## config.mk

```make
export PLATFORM = asap7
export DESIGN_NAME = mc_controller
export DESIGN_NICKNAME = d
export VERILOG_FILES = /design/src/rtl/mc_controller.sv
export SDC_FILE = /design/constraint.sdc
export NUM_CORES = 1
export LEC_CHECK = 0
export BUFFER_PORTS_ARGS = -buffer_cell BUFx2_ASAP7_75t_R
export CORE_UTILIZATION = 30
export CORNER = TC
export DETAILED_ROUTE_END_ITERATION = 10
export PLACE_DENSITY = 0.65
export SYNTH_ARGS = -nofsm -noshare
export SYNTH_HDL_FRONTEND = slang
export SYNTH_SLANG_ARGS = --single-unit
```

## constraint.sdc

```tcl
# times in ps, capacitances in fF
create_clock -name clk -period 230 [get_ports clk]
set_input_delay 11.5 -clock clk [delete_from_list [all_inputs] [get_ports clk]]
set_output_delay 11.5 -clock clk [all_outputs]
set_load 0.5 [all_outputs]
```

## src/rtl/mc_controller.sv

```systemverilog
// Multicycle MIPS-subset control unit: sequences FETCH/DECODE/execute/writeback
// states, drives the datapath strobes and selects, and traps to a sticky FAULT
// state on illegal instructions, unknown state codes or memory wait timeouts.
module mc_controller #(
  parameter int TIMEOUT = 15,
  parameter int CNT_W   = 4
) (
  input  logic       clk,
  input  logic       rst,
  input  logic [5:0] opcode,
  input  logic [5:0] funct,
  input  logic       zero,
  input  logic       mem_rdy,
  output logic       pc_wr,
  output logic       ir_wr,
  output logic       iord,
  output logic       mem_rd,
  output logic       mem_wr,
  output logic       reg_wr,
  output logic       rd_dst,
  output logic       memtoreg,
  output logic       alusrca,
  output logic [1:0] alusrcb,
  output logic [1:0] aluop,
  output logic [1:0] extop,
  output logic [1:0] pc_src,
  output logic       jal_sel,
  output logic       slt_sel,
  output logic       flag_sel,
  output logic       fault,
  output logic [3:0] state
);

  typedef enum logic [3:0] {
    S_FETCH  = 4'd0,
    S_DECODE = 4'd1,
    S_MEMADR = 4'd2,
    S_MEMRD  = 4'd3,
    S_MEMWB  = 4'd4,
    S_MEMWR  = 4'd5,
    S_REXEC  = 4'd6,
    S_RWB    = 4'd7,
    S_IEXEC  = 4'd8,
    S_IWB    = 4'd9,
    S_BRANCH = 4'd10,
    S_JUMP   = 4'd11,
    S_JR     = 4'd12,
    S_FAULT  = 4'd13
  } state_t;

  localparam logic [5:0] OP_RTYPE = 6'h00;
  localparam logic [5:0] OP_J     = 6'h02;
  localparam logic [5:0] OP_JAL   = 6'h03;
  localparam logic [5:0] OP_BEQ   = 6'h04;
  localparam logic [5:0] OP_ADDI  = 6'h08;
  localparam logic [5:0] OP_ADDIU = 6'h09;
  localparam logic [5:0] OP_ORI   = 6'h0D;
  localparam logic [5:0] OP_LUI   = 6'h0F;
  localparam logic [5:0] OP_LW    = 6'h23;
  localparam logic [5:0] OP_SW    = 6'h2B;

  localparam logic [5:0] FN_JR    = 6'h08;
  localparam logic [5:0] FN_ADDU  = 6'h21;
  localparam logic [5:0] FN_SUBU  = 6'h23;
  localparam logic [5:0] FN_SLT   = 6'h2A;

  localparam logic [CNT_W-1:0] TIMEOUT_C = CNT_W'(TIMEOUT);

  state_t           state_q, state_d;
  logic [CNT_W-1:0] wait_cnt;
  logic             wait_st;
  logic             timed_out;
  logic             r_sub;
  logic             r_slt;
  logic [1:0]       i_aluop;
  logic [1:0]       i_extop;
  logic             i_addi;

  // Memory-wait detection and per-instruction decode shared by several states
  always_comb begin
    wait_st   = (state_q == S_FETCH) || (state_q == S_MEMRD) || (state_q == S_MEMWR);
    timed_out = wait_st && !mem_rdy && (wait_cnt == TIMEOUT_C);
    r_slt     = (funct == FN_SLT);
    r_sub     = (funct == FN_SUBU) || r_slt;
    i_addi    = (opcode == OP_ADDI);
    i_aluop   = 2'b00;
    i_extop   = 2'b01;
    if (opcode == OP_ORI) begin
      i_aluop = 2'b10;
      i_extop = 2'b00;
    end else if (opcode == OP_LUI) begin
      i_extop = 2'b10;
    end
  end

  // Next-state and output decode; every strobe defaults to 0
  always_comb begin
    state_d  = state_q;
    pc_wr    = 1'b0;
    ir_wr    = 1'b0;
    iord     = 1'b0;
    mem_rd   = 1'b0;
    mem_wr   = 1'b0;
    reg_wr   = 1'b0;
    rd_dst   = 1'b0;
    memtoreg = 1'b0;
    alusrca  = 1'b0;
    alusrcb  = 2'b00;
    aluop    = 2'b00;
    extop    = 2'b00;
    pc_src   = 2'b00;
    jal_sel  = 1'b0;
    slt_sel  = 1'b0;
    flag_sel = 1'b0;
    fault    = 1'b0;
    case (state_q)
      S_FETCH: begin
        mem_rd  = 1'b1;
        alusrcb = 2'b01;
        ir_wr   = mem_rdy;
        pc_wr   = mem_rdy;
        if (mem_rdy)        state_d = S_DECODE;
        else if (timed_out) state_d = S_FAULT;
      end
      S_DECODE: begin
        alusrcb = 2'b11;
        extop   = 2'b01;
        case (opcode)
          OP_RTYPE: begin
            if (funct == FN_ADDU || funct == FN_SUBU || funct == FN_SLT) state_d = S_REXEC;
            else if (funct == FN_JR)                                    state_d = S_JR;
            else                                                        state_d = S_FAULT;
          end
          OP_LW, OP_SW:                     state_d = S_MEMADR;
          OP_ORI, OP_LUI, OP_ADDI, OP_ADDIU: state_d = S_IEXEC;
          OP_BEQ:                           state_d = S_BRANCH;
          OP_J, OP_JAL:                     state_d = S_JUMP;
          default:                          state_d = S_FAULT;
        endcase
      end
      S_MEMADR: begin
        alusrca = 1'b1;
        alusrcb = 2'b10;
        extop   = 2'b01;
        if (opcode == OP_LW)      state_d = S_MEMRD;
        else if (opcode == OP_SW) state_d = S_MEMWR;
        else                      state_d = S_FAULT;
      end
      S_MEMRD: begin
        iord   = 1'b1;
        mem_rd = 1'b1;
        if (mem_rdy)        state_d = S_MEMWB;
        else if (timed_out) state_d = S_FAULT;
      end
      S_MEMWB: begin
        reg_wr   = 1'b1;
        memtoreg = 1'b1;
        state_d  = S_FETCH;
      end
      S_MEMWR: begin
        iord   = 1'b1;
        mem_wr = 1'b1;
        if (mem_rdy)        state_d = S_FETCH;
        else if (timed_out) state_d = S_FAULT;
      end
      S_REXEC: begin
        alusrca = 1'b1;
        aluop   = r_sub ? 2'b01 : 2'b00;
        slt_sel = r_slt;
        state_d = S_RWB;
      end
      S_RWB: begin
        reg_wr  = 1'b1;
        rd_dst  = 1'b1;
        slt_sel = r_slt;
        state_d = S_FETCH;
      end
      S_IEXEC, S_IWB: begin
        alusrca  = 1'b1;
        alusrcb  = 2'b10;
        aluop    = i_aluop;
        extop    = i_extop;
        flag_sel = i_addi;
        reg_wr   = (state_q == S_IWB);
        state_d  = (state_q == S_IEXEC) ? S_IWB : S_FETCH;
      end
      S_BRANCH: begin
        alusrca = 1'b1;
        aluop   = 2'b01;
        pc_src  = 2'b01;
        pc_wr   = zero;
        state_d = S_FETCH;
      end
      S_JUMP: begin
        pc_src  = 2'b10;
        pc_wr   = 1'b1;
        reg_wr  = (opcode == OP_JAL);
        jal_sel = (opcode == OP_JAL);
        state_d = S_FETCH;
      end
      S_JR: begin
        pc_src  = 2'b11;
        pc_wr   = 1'b1;
        state_d = S_FETCH;
      end
      S_FAULT: begin
        fault = 1'b1;
      end
      default: begin
        state_d = S_FAULT;
      end
    endcase
  end

  // State register, forced back to FETCH by reset from any state
  always_ff @(posedge clk or posedge rst) begin
    if (rst) state_q <= S_FETCH;
    else     state_q <= state_d;
  end

  // Consecutive not-ready cycles in the current memory-wait state
  always_ff @(posedge clk or posedge rst) begin
    if (rst)                                             wait_cnt <= '0;
    else if (wait_st && !mem_rdy && state_d == state_q) wait_cnt <= wait_cnt + 1'b1;
    else                                                 wait_cnt <= '0;
  end

  assign state = state_q;

endmodule
```

* After elaboration in Yosys (flattened, before gate mapping)
Cells that the tools add are included.
** Storage, ports and cells
- Input port bits :: 16
- Memory bits (read-only) :: 0
- Output and inout port bits :: 25
- Memory bits (writable) :: 0
- Memories kept :: 0
- Bits in registers :: 8
- Logic and storage cells :: 88
- Latch bits :: 0
** Operators by class
- Equality and inequality tests :: 28
- Reductions and logical operators :: 24
- $mul :: 0
- Div/mod/pow operators :: 0
- Shift operators :: 0
- Order comparisons :: 0
- $add $sub $neg :: 1
- Bitwise logic cells :: 0
- Muxes and demuxes :: 33
** Operators by type and width (number)
- $mux W4 :: 9
- $pmux W4 S9 :: 1
- $eq A6 B4 Y1 const B :: 5
- $eq A6 B6 Y1 const B :: 5
- $eq A4 B4 Y1 const B :: 7
- $pmux W4 S5 :: 1
- $pmux W2 S3 :: 3
- $reduce_or A2 Y1 :: 9
- $eq A4 B3 Y1 const B :: 4
- $mux W1 :: 13
- $eq A6 B2 Y1 const B :: 2
- $reduce_or A5 Y1 :: 2
- $eq A4 B2 Y1 const B :: 2
- $eq A6 B3 Y1 const B :: 1
- $logic_not A6 Y1 :: 1
- $mux W2 :: 3
- $pmux W1 S3 :: 2
- $logic_or A1 B1 Y1 :: 5
- $add A4 B1 Y4 const B :: 1
- $eq A4 B1 Y1 const B :: 1
- $eq A4 B4 Y1 :: 1
- $logic_not A4 Y1 :: 1
- $pmux W2 S2 :: 1
- $reduce_or A4 Y1 :: 1
- other kinds (3) :: 5

* Logic depth before layout (Yosys ltp)
Gate-level depths: netlist of run 1.
- Depth after elaboration :: 11
- Mapped depth :: 6
- Depth with buffers taken out :: 6

* Least setup slack after synthesis of run 1
OpenSTA, ideal clock, no wires.
- Path kind :: register -> register
- Start :: register state_q[1], in the netlist state[1]
- End :: register state_q[2], in the netlist state[2]
- Clock period less this slack :: 247.4 ps
- Setup time :: 21.4 ps
- Setup slack :: -17.4 ps
- Required time :: 208.6 ps
- Arrival :: 225.9 ps
- Cell stages (with the launch flop) :: 6
- Cell sequence :: DFFASRHQNx1 > XOR2x2 > AO21x1 > AND3x1 > AO32x1 > AO221x1
** On the way
- Word-level cells in the longest chain between the ends :: 8
- Elaborated cells on any way between the ends :: 25
- Classes of those cells :: eq/ne: 13; mux: 5; reduce/logical: 7
** Ends and longest elaborated chain
- start: declaration :: line 69 : state_t state_q, state_d;
- start signal: assignment :: line 218 : else state_q <= state_d;
- $eq A4 B2 Y1 / $logic_not A4 Y1 (equally long branches) :: line 81, 116
- $logic_or A1 B1 Y1 (2 in series) :: line 81 : wait_st = (state_q == S_FETCH) || (state_q == S_MEMRD) || (state_q == S_MEMWR);
- $logic_and A1 B1 Y1 (2 in series) :: line 82 : timed_out = wait_st && !mem_rdy && (wait_cnt == TIMEOUT_C);
- $mux W4 :: line 123, 153, 164
- $mux W4 (on tied branches) :: line 122, 152, 163
- $pmux W4 S9 (*) :: line 116 : case (state_q)
- via state_d[2] :: line 69
Mark *: on every way through the listed nets, which the timed path passes. The rest lies on a longest branch.

* Worst setup path in the final report of run 1
- Start :: register state_q[3], in the netlist state[3]
- End :: output port extop[0]
** On the way
- Word-level cells in the longest chain between the ends :: 3
- Elaborated cells on any way between the ends :: 7
- Classes of those cells :: eq/ne: 4; mux: 1; reduce/logical: 2
** Ends and longest elaborated chain
- $eq A4 B2 Y1, or another cell as far along :: line 116
- $reduce_or A2 Y1 (no source line)
- $pmux W2 S2 (*) :: line 116
- end: declaration :: line 25 : output logic [1:0] extop,
Mark *: on every way between the ends. The rest lies on a longest branch, timed or not.

==> results of run 1 <==
[cell families after synthesis]
logic type	Yosys count	synth area share
buf+inv	28	0.103
xor+xnor	4	0.0431
flops	8	0.204
other cells	1	0.00294
compound gates	28	0.215
simple gates	69	0.432
[registers in the layout (all words and copies together) (netlist names)]
signal / count
state: 4
wait_cnt: 4
[worst max-delay path, cell delays in order (launching register included)]
cell	delay, ps
DFFASRHQNx1	73
BUFx3	28
AND2x2	21
AND3x2	24
OR3x1	30
AND2x2	20
BUFx2	17
[through the flow]
stage          power, mW  setup WS, ps  hold slack (ps)
6_report           0.529         -34.0             2.24
5_1_grt            0.549         -40.0             4.15
4_1_cts            0.498         -32.4             3.05
3_5_place_dp       0.400         -5.42             27.9
3_3_place_gp       0.400         -4.78             28.5
2_1_floorplan      0.278         -6.19             7.08
[Yosys cell counts]
cell and n:
INVx1 17, DFFASRHQNx1 8, AO21x1 7, OAI21x1 2
OR4x1 5, OR5x1 4, AND2x2 12, AO32x1 5
INVx3 1, AOI21x1 1, INVx2 2, OA21x2 2
AO22x1 2, AND3x1 17, NAND3x1 1, OR2x2 4
OA211x2 4, BUFx2 7, XOR2x2 2, AO221x1 4
OR3x1 5, AND4x1 5, BUFx3 1, OAI22x1 1
TIEHIx1 1, XNOR2x2 2, NOR2x1 6, AND5x1 2
NAND2x1 8
[power groups by stage]
stage               Sequential [mW]  Combinational, mW  Clock (mW)
floorplan                    0.0571              0.221           0
global placement             0.0574              0.343           0
global route                 0.0568              0.463      0.0286
CTS                          0.0562              0.415      0.0269
finish                       0.0562              0.446      0.0267
detailed placement           0.0576              0.343           0
[worst min path at each step]
stage,slack (ps),endpoint,startpoint,cells after the start
after CTS,3,wait_cnt[2]$_DFF_PP0_,rst,3
after global routing,4,wait_cnt[2]$_DFF_PP0_,rst,3
after floorplan,7,state[0]$_DFF_PP0_,rst,1
after detailed placement,28,wait_cnt[2]$_DFF_PP0_,rst,2
final,2,wait_cnt[2]$_DFF_PP0_,rst,3
after global placement,29,wait_cnt[2]$_DFF_PP0_,rst,2
[layer usage]
metal	track usage	up-vias	share of wire
M4	0.0135	20	0.10
M3	0.124	102	0.47
M7	0	-	0
M1	-	659	-
M6	0	0	0
M2	0.149	849	0.37
M5	0.0224	0	0.046
[cell usage in the layout, fill, tap and decap left out, types with 2 or more instances in the layout]
cell type	netlist	final
OA211x2	4	4
BUFx3	1	42
XNOR2x2	2	2
AO221x1	4	4
INVx2	2	2
AND4x1	5	5
INVx1	17	16
OR5x1	4	4
OR4x1	5	5
OAI21x1	2	2
BUFx12f	0	2
AO22x1	2	2
AO21x1	7	7
DFFASRHQNx1	8	8
OA21x2	2	2
NAND2x1	8	7
TIEHIx1	1	8
BUFx2	7	28
OR3x1	5	5
AO32x1	5	5
XOR2x2	2	2
AND5x1	2	2
OR2x2	4	4
AND2x2	12	8
BUFx6f	0	12
NOR2x1	6	5
AND2x4	0	4
AND3x1	17	15
[area by class of cell]
type	count	area [um^2]	share of cell area
Multi-Input combinational cell	101	10.8	0.435
Timing Repair Buffer	82	7.89	0.319
Sequential cell	8	3.03	0.123
Tap cell	50	1.46	0.0590
Inverter	20	1.01	0.0407
Tie cell	8	0.350	0.0142
Clock buffer	3	0.219	0.00885
[what timing repair did]
item                                   in CTS  in global routing
endpoints found under the hold margin       8                  0
setup endpoints to repair                  20                 29
setup buffers                              11                  4
pin swaps                                   8                  8
hold buffers                                1                  0
gates cloned                                2                  0
gates resized for setup                    29                 21
==> results.cfg, run 1 <==
[floorplanning]
core_um2 = 47.0
rows = 25
die_area_um2 = 81.8
fp.dieW_um = 9.04
die_height_um = 9.04
initial_utilization = 0.317
io_pins = 41

[worst_setup_path]
r2r_slack_ps = -25
required_ps = 219
cp-startpoint = state[3]$_DFF_PP0_
r2r_start = state[1]$_DFF_PP0_
end_kind = output pin
start_kind = flop
crit_arrival_ps = 252
worstSetupPathType = reg -> out
cp_max_fo = 6
reg2reg_depth = 7
endpoint = extop[0]
timing.rr.end = state[2]$_DFF_PP0_

[timing]
slew_headroom = 0.795
final_max_slew_viol_count = 0
post-route-period-util = 1.15
tns_ps = -410
fin_crit_ps = 264
fin_skew_ps = 1.80
worst_pin_slew_ps = 65.5
setup_slack_ps = -34.0
max_freq_mhz = 3790
hold_viol = 0
finalSetupViolations = 23
rsz0062_at_grt = true

[place]
dp.cells = 252
dpl-instance-area_um2 = 21.6
portBuffers = 40
place_congestion = 0.510
dp_hpwl_um = 315

[clock_network]
root_buffer = BUFx2
cts_buffers = 3
ctsHtreeMaxLevel = 1
cts_sinks = 8
clk_latency_ps = 37
cts_buffer_depth = 2
cts_tree = done
clkTransAtPathRegs_ps = 15

[drt]
num_vias = 1630
dr_wl_m4_um = 43
wire_per_inst_um = 1.51
drtIter0Drc = 46
first_pass_iters = 2
wirelength_m2_um = 152
vias_per_cell = 5.99
routed_wl_um = 410
drc_errors = 0
dr_wl_m3_um = 194
antenna_left = 0

[power_and_ir_drop]
p_switching_uw = 196
clkPwrFrac = 0.051
comb_power_share = 0.843
p_int_uw = 333
swShare = 0.370
ir_drop_v = 0.00413
p_leak_nw = 24.8
seqPwrFrac = 0.106
powerDensity_mw_per_mm2 = 21400

[cells_and_area]
area_growth_pct = 66.0
drive_gt1_frac = 0.536
final_nets = 240
fin_util = 0.526
finalNonFillerCells = 272
final_cell_area_um2 = 24.7
n_fill_cell = 258
n_antenna_cell = 0

[global_route]
grt_overflow = 0
grt_max_degree = 14
track_usage = 0.0637
grt_pass1_wl_um = 677
grt_pass1_vias = 1550

[synth]
yosys.cell_types.count = 29
avgSynthCellArea_um2 = 0.108
synth_area_leaders = DFFASRHQNx1 20%, AND3x1 10%, AND2x2 7.1%, INVx1 5.0%, NAND2x1 4.7%
synth-seq-cells = 8
seq_area_frac_synth = 0.204
syn-instance-count = 138
yosysTopAreaCellShare = 0.204
synth_largest_area_cell = DFFASRHQNx1
synth_area_um2 = 14.9
yosysWarningCount = 1

[job]
cap_viol_max_count = 0

[run_status]
status = finished, violations left
violations = setup timing

[min_path]
hold_path.class = in -> async
(Power assumes the default switching activity.)
==> run 2, diff against run 1 <==
==> constraint.sdc (replaced) <==
# times in ps, capacitances in fF
create_clock -name clk -period 230 [get_ports clk]
set_input_delay 34.5 -clock clk [delete_from_list [all_inputs] [get_ports clk]]
set_output_delay 34.5 -clock clk [all_outputs]
set_load 0.5 [all_outputs]
==> run 2 against run 1 <==
The flow still finishes with violations (setup timing). Register-to-register slack gained 8 ps. First-iteration DRC count decreased by 35%. Global-route usage grew 0.35 points. Flip-flop and latch count unchanged. Worst setup slack worse by 16 ps. Via count rose by 4.8%. Clock-buffer cell count unchanged. Critical path depth is the same. Total power is 0.57% higher. Cell count rose by 8.5%. Critical endpoint is now reg_wr. Highest routed layer unchanged.
==> results.cfg, run 2 (same netlist as run 1, synthesis figures left out) <==
[worst_setup_path]
start_kind = flop
worstSetupPathType = reg -> out
r2r_start = state[1]$_DFF_PP0_
end_kind = output pin
path_cells = BUFx3 -> BUFx6f -> OR4x1 -> NOR2x1 -> AO221x1 -> BUFx3
r2r_slack_ps = -17
required_ps = 196
timing.rr.end = state[1]$_DFF_PP0_
cp_max_fo = 6
max_stage_delay_ps = 61
crit_arrival_ps = 246
reg2reg_depth = 6
crit_top_cell = BUFx3
crit_path_top_delay_cell = DFFASRHQNx1

[timing]
max_freq_mhz = 3570
hold_viol = 0
finalSetupViolations = 29
slew_headroom = 0.787
worst_pin_slew_ps = 68.3
holdWs_ps = 9.29
tns_ps = -774
fin_skew_ps = 1.70
rsz0062_at_grt = true
setup_slack_ps = -50.1
fin_crit_ps = 280
post-route-period-util = 1.22
final_max_slew_viol_count = 0

[clock_network]
cts_tree = done
cts_buffers = 3
clkTransAtPathRegs_ps = 15
cts_sinks = 8
root_buffer = BUFx2
ctsHtreeMaxLevel = 1
cts_buffer_depth = 2
clk_latency_ps = 37

[place]
place_congestion = 0.525
dp_hpwl_um = 330
dp.cells = 274
post-place-ws_ps = -14.8
portBuffers = 40
dpl-instance-area_um2 = 23.6

[floorplanning]
core_um2 = 47.0
io_pins = 41
die_area_um2 = 81.8
rows = 25
die_height_um = 9.04
initial_utilization = 0.317
fp.dieW_um = 9.04

[cells_and_area]
fin_util = 0.564
final_cell_area_um2 = 26.5
final_nets = 263
drive_gt1_frac = 0.576
mostFrequentLayoutCells = 65 x BUFx3, 26 x BUFx2, 17 x BUFx6f, 16 x AND3x1, 15 x INVx1
finalNonFillerCells = 295
n_antenna_cell = 0
area_growth_pct = 78.2
layout_commonest_cell = BUFx3

[power_and_ir_drop]
total_power_uw = 532
ir_drop_v = 0.00373
powerDensity_mw_per_mm2 = 20000
p_leak_nw = 28.4

[global_route]
grt_pass1_wl_um = 698
track_usage = 0.0672
grt_pass1_vias = 1675
grt_max_degree = 12
grt_overflow = 0

[drt]
vias_per_cell = 5.79
routed_wl_um = 431
first_pass_iters = 2
wire_per_inst_um = 1.46
drtIter0Drc = 30
drc_errors = 0
antenna_left = 0
num_vias = 1708

[job]
cap_viol_max_count = 0

[run_status]
violations = setup timing
status = finished, violations left

[min_path]
hold_path.class = in -> async
==> run 2: cell types whose count changed in the layout (fill, tap and decap cells not counted), moves of 2 or more <==
cell     change
BUFx2        -2
BUFx12f      -2
INVx3        +2
BUFx6f       +5
BUFx3       +23
==> run 2: power by group <==
| group | switching [mW] | leakage (nW) | internal (mW) |
|---|---|---|---|
| clock | 0.0135 | 0.205 | 0.0133 |
| sequential | 0.00569 | 1.22 | 0.0468 |
| combinational | 0.178 | 27.0 | 0.274 |
| total | 0.198 | 28.4 | 0.334 |
==> run 2: worst max path at each step <==
stage          depth (start not counted)          startpoint            endpoint  slack [ps]
6_report                               6  state[3]$_DFF_PP0_              reg_wr         -50
5_1_grt                                6  state[1]$_DFF_PP0_            extop[0]         -58
4_1_cts                                6  state[1]$_DFF_PP0_            extop[0]         -48
3_5_place_dp                           6  state[3]$_DFF_PP0_            flag_sel         -15
3_3_place_gp                           6  state[3]$_DFF_PP0_            flag_sel         -15
2_1_floorplan                          5  state[1]$_DFF_PP0_  state[1]$_DFF_PP0_          -6
==> run 2: critical path: cells and delay by family (launching register included) <==
kind / cells / cell delay (ps)
buffers and inverters: 3 / 67
DFF: 1 / 61
and+or+nand+nor: 2 / 56
AOI/OAI and AO/OA: 1 / 23
==> run 2: layout make-up <==
cell class,instances,area (um^2)
inverter,20,0.991
timing repair buffer,105,9.84
tie,8,0.350
sequential,8,3.03
clock buffer,3,0.219
fill,260,20.5
multi-input combinational,101,10.6
tap,50,1.46
==> run 2: layer usage <==
layer  routed length (um)  vias to the layer above  global-route usage
M6                      0                        0                   0
M3                    219                      104               0.140
M1                      -                      705                   -
M4                     43                       26              0.0172
M5                     18                        0              0.0213
M7                      0                        -                   0
M2                    149                      873               0.146
==> run 2: what timing repair did <==
| action | CTS | global route |
|---|---|---|
| gates resized for setup | 43 | 2 |
| endpoints found under the setup margin | 28 | 30 |
| cloned | 1 | 0 |
| setup buffers | 13 | 5 |
| pin swaps | 11 | 11 |
| hold buffers | 0 | 0 |
==> run 3, diff against run 2 <==
Settings changed: CORE_UTILIZATION 30 to 46, PLACE_DENSITY 0.65 to 0.88.
==> run 3 against run 2 <==
Die area is 28% lower. The run still ends with setup timing unresolved. Clock power rose by 3%. Register-to-register slack worse by 21 ps. Critical path type unchanged. Combinational power barely moved. Core utilization grew 25 points. Largest power group unchanged.
==> results.cfg, run 3 (same netlist as run 1, synthesis figures left out) <==
[run_status]
status = finished, violations left
violations = setup timing

[cells_and_area]
finalNonFillerCells = 270
layout_commonest_cell = BUFx3
final_nets = 248
n_antenna_cell = 0
mostFrequentLayoutCells = 50 x BUFx3, 28 x BUFx2, 16 x INVx1, 16 x AND3x1, 13 x BUFx6f
drive_gt1_frac = 0.548
final_cell_area_um2 = 24.8
area_growth_pct = 66.5
fin_util = 0.817

[timing]
final_max_slew_viol_count = 0
setup_slack_ps = -50.1
holdWs_ps = 6.95
tns_ps = -902
rsz0062_at_grt = true
post-route-period-util = 1.22
worst_pin_slew_ps = 66.5
hold_viol = 0
max_freq_mhz = 3570
finalSetupViolations = 28
fin_crit_ps = 280
fin_skew_ps = 2.24
slew_headroom = 0.792

[floorplanning]
die_area_um2 = 59.1
io_pins = 41
die_height_um = 7.69
core_um2 = 30.3
fp.dieW_um = 7.69
rows = 20
initial_utilization = 0.491

[job]
cap_viol_max_count = 0

[clock_network]
cts_tree = done
cts_buffers = 3
ctsHtreeMaxLevel = 1
cts_buffer_depth = 2
hold_buffers = 0
clkTransAtPathRegs_ps = 16
root_buffer = BUFx2
cts_sinks = 8
clk_latency_ps = 38

[global_route]
grt_pass1_vias = 1667
grt_max_degree = 15
track_usage = 0.0965
grt_overflow = 0
grt_pass1_wl_um = 747

[worst_setup_path]
endpoint = extop[0]
r2r_start = state[1]$_DFF_PP0_
path_cells = INVx1 -> AND2x2 -> AND3x1 -> OR3x1 -> AND2x2 -> BUFx3
worstSetupPathType = reg -> out
max_stage_delay_ps = 75
timing.rr.end = state[3]$_DFF_PP0_
start_kind = flop
r2r_slack_ps = -38
cp-startpoint = state[0]$_DFF_PP0_
crit_top_cell = AND2x2
crit_path_top_delay_cell = DFFASRHQNx1
cp_max_fo = 4
crit_arrival_ps = 246
required_ps = 196
end_kind = output pin
reg2reg_depth = 8

[min_path]
hold_path.class = in -> async

[drt]
routed_wl_um = 522
dr_wl_m3_um = 291
wire_per_inst_um = 1.93
maxUsedRoutingLayer = M5
antenna_left = 0
first_pass_iters = 2
vias_per_cell = 6.56
num_vias = 1772
drc_errors = 0
drtIter0Drc = 41
dr_wl_m4_um = 57
wirelength_m2_um = 155

[place]
dp_hpwl_um = 346
place_congestion = 0.558
post-place-ws_ps = -10.8
dp.cells = 251
dpl-instance-area_um2 = 22.2
portBuffers = 40

[power_and_ir_drop]
total_power_uw = 533
ir_drop_v = 0.0147
powerDensity_mw_per_mm2 = 21500
p_leak_nw = 25.6
[run 3: cell count changes in the layout (fill, tap and decap cells not counted)]
cell | before | now
INVx2 | 2 | 1
BUFx12f | 0 | 1
NOR2x2 | 0 | 1
BUFx3 | 65 | 50
BUFx6f | 17 | 13
NOR2x1 | 6 | 5
BUFx4f | 0 | 1
INVx1 | 15 | 16
AND2x4 | 3 | 1
BUFx2 | 26 | 28
AND2x2 | 9 | 11
[run 3: routing by layer]
| layer | vias to the layer above | GRT usage |
|---|---|---|
| M2 | 923 | 0.188 |
| M5 | 0 | 0.0216 |
| M6 | 0 | 0 |
| M7 | - | 0 |
| M1 | 675 | - |
| M3 | 150 | 0.225 |
| M4 | 24 | 0.0261 |
[run 3: how the worst min path moves through the flow]
stage | startpoint | endpoint | slack, ps | cells past startpoint
final | rst | wait_cnt[0]$_DFF_PP0_ | 7 | 2
after global routing | rst | wait_cnt[0]$_DFF_PP0_ | 6 | 2
after CTS | rst | wait_cnt[0]$_DFF_PP0_ | 9 | 2
after detailed placement | rst | state[2]$_DFF_PP0_ | 51 | 2
after global placement | rst | state[2]$_DFF_PP0_ | 50 | 2
after floorplan | rst | state[0]$_DFF_PP0_ | 30 | 1
[run 3: area by class of cell]
cell class	instances	area, um^2
clock buffers	3	0.219
repair buffers	90	8.47
well taps	40	1.17
multi-input cells	101	10.6
inverters	20	0.977
fillers	145	5.54
flip-flops and latches	8	3.03
tie cells	8	0.350
[run 3: report_power, final]
group | internal, mW | switching, mW | total, mW
registers | 0.0468 | 0.00796 | 0.0547
logic | 0.264 | 0.187 | 0.450
clock network | 0.0133 | 0.0144 | 0.0277
[run 3: repair_timing]
item / CTS / global route
gates resized for setup: 22 / 11
endpoints found under the setup margin: 29 / 31
gates cloned: 1 / 1
pin swaps: 15 / 10
setup buffers: 7 / 8
[run 3: worst max-delay path, delay by kind of cell (launching register included)]
family,cells,cell delay [ps]
flip-flops,1,75
buffers and inverters,2,39
AND/OR/NAND/NOR,4,93
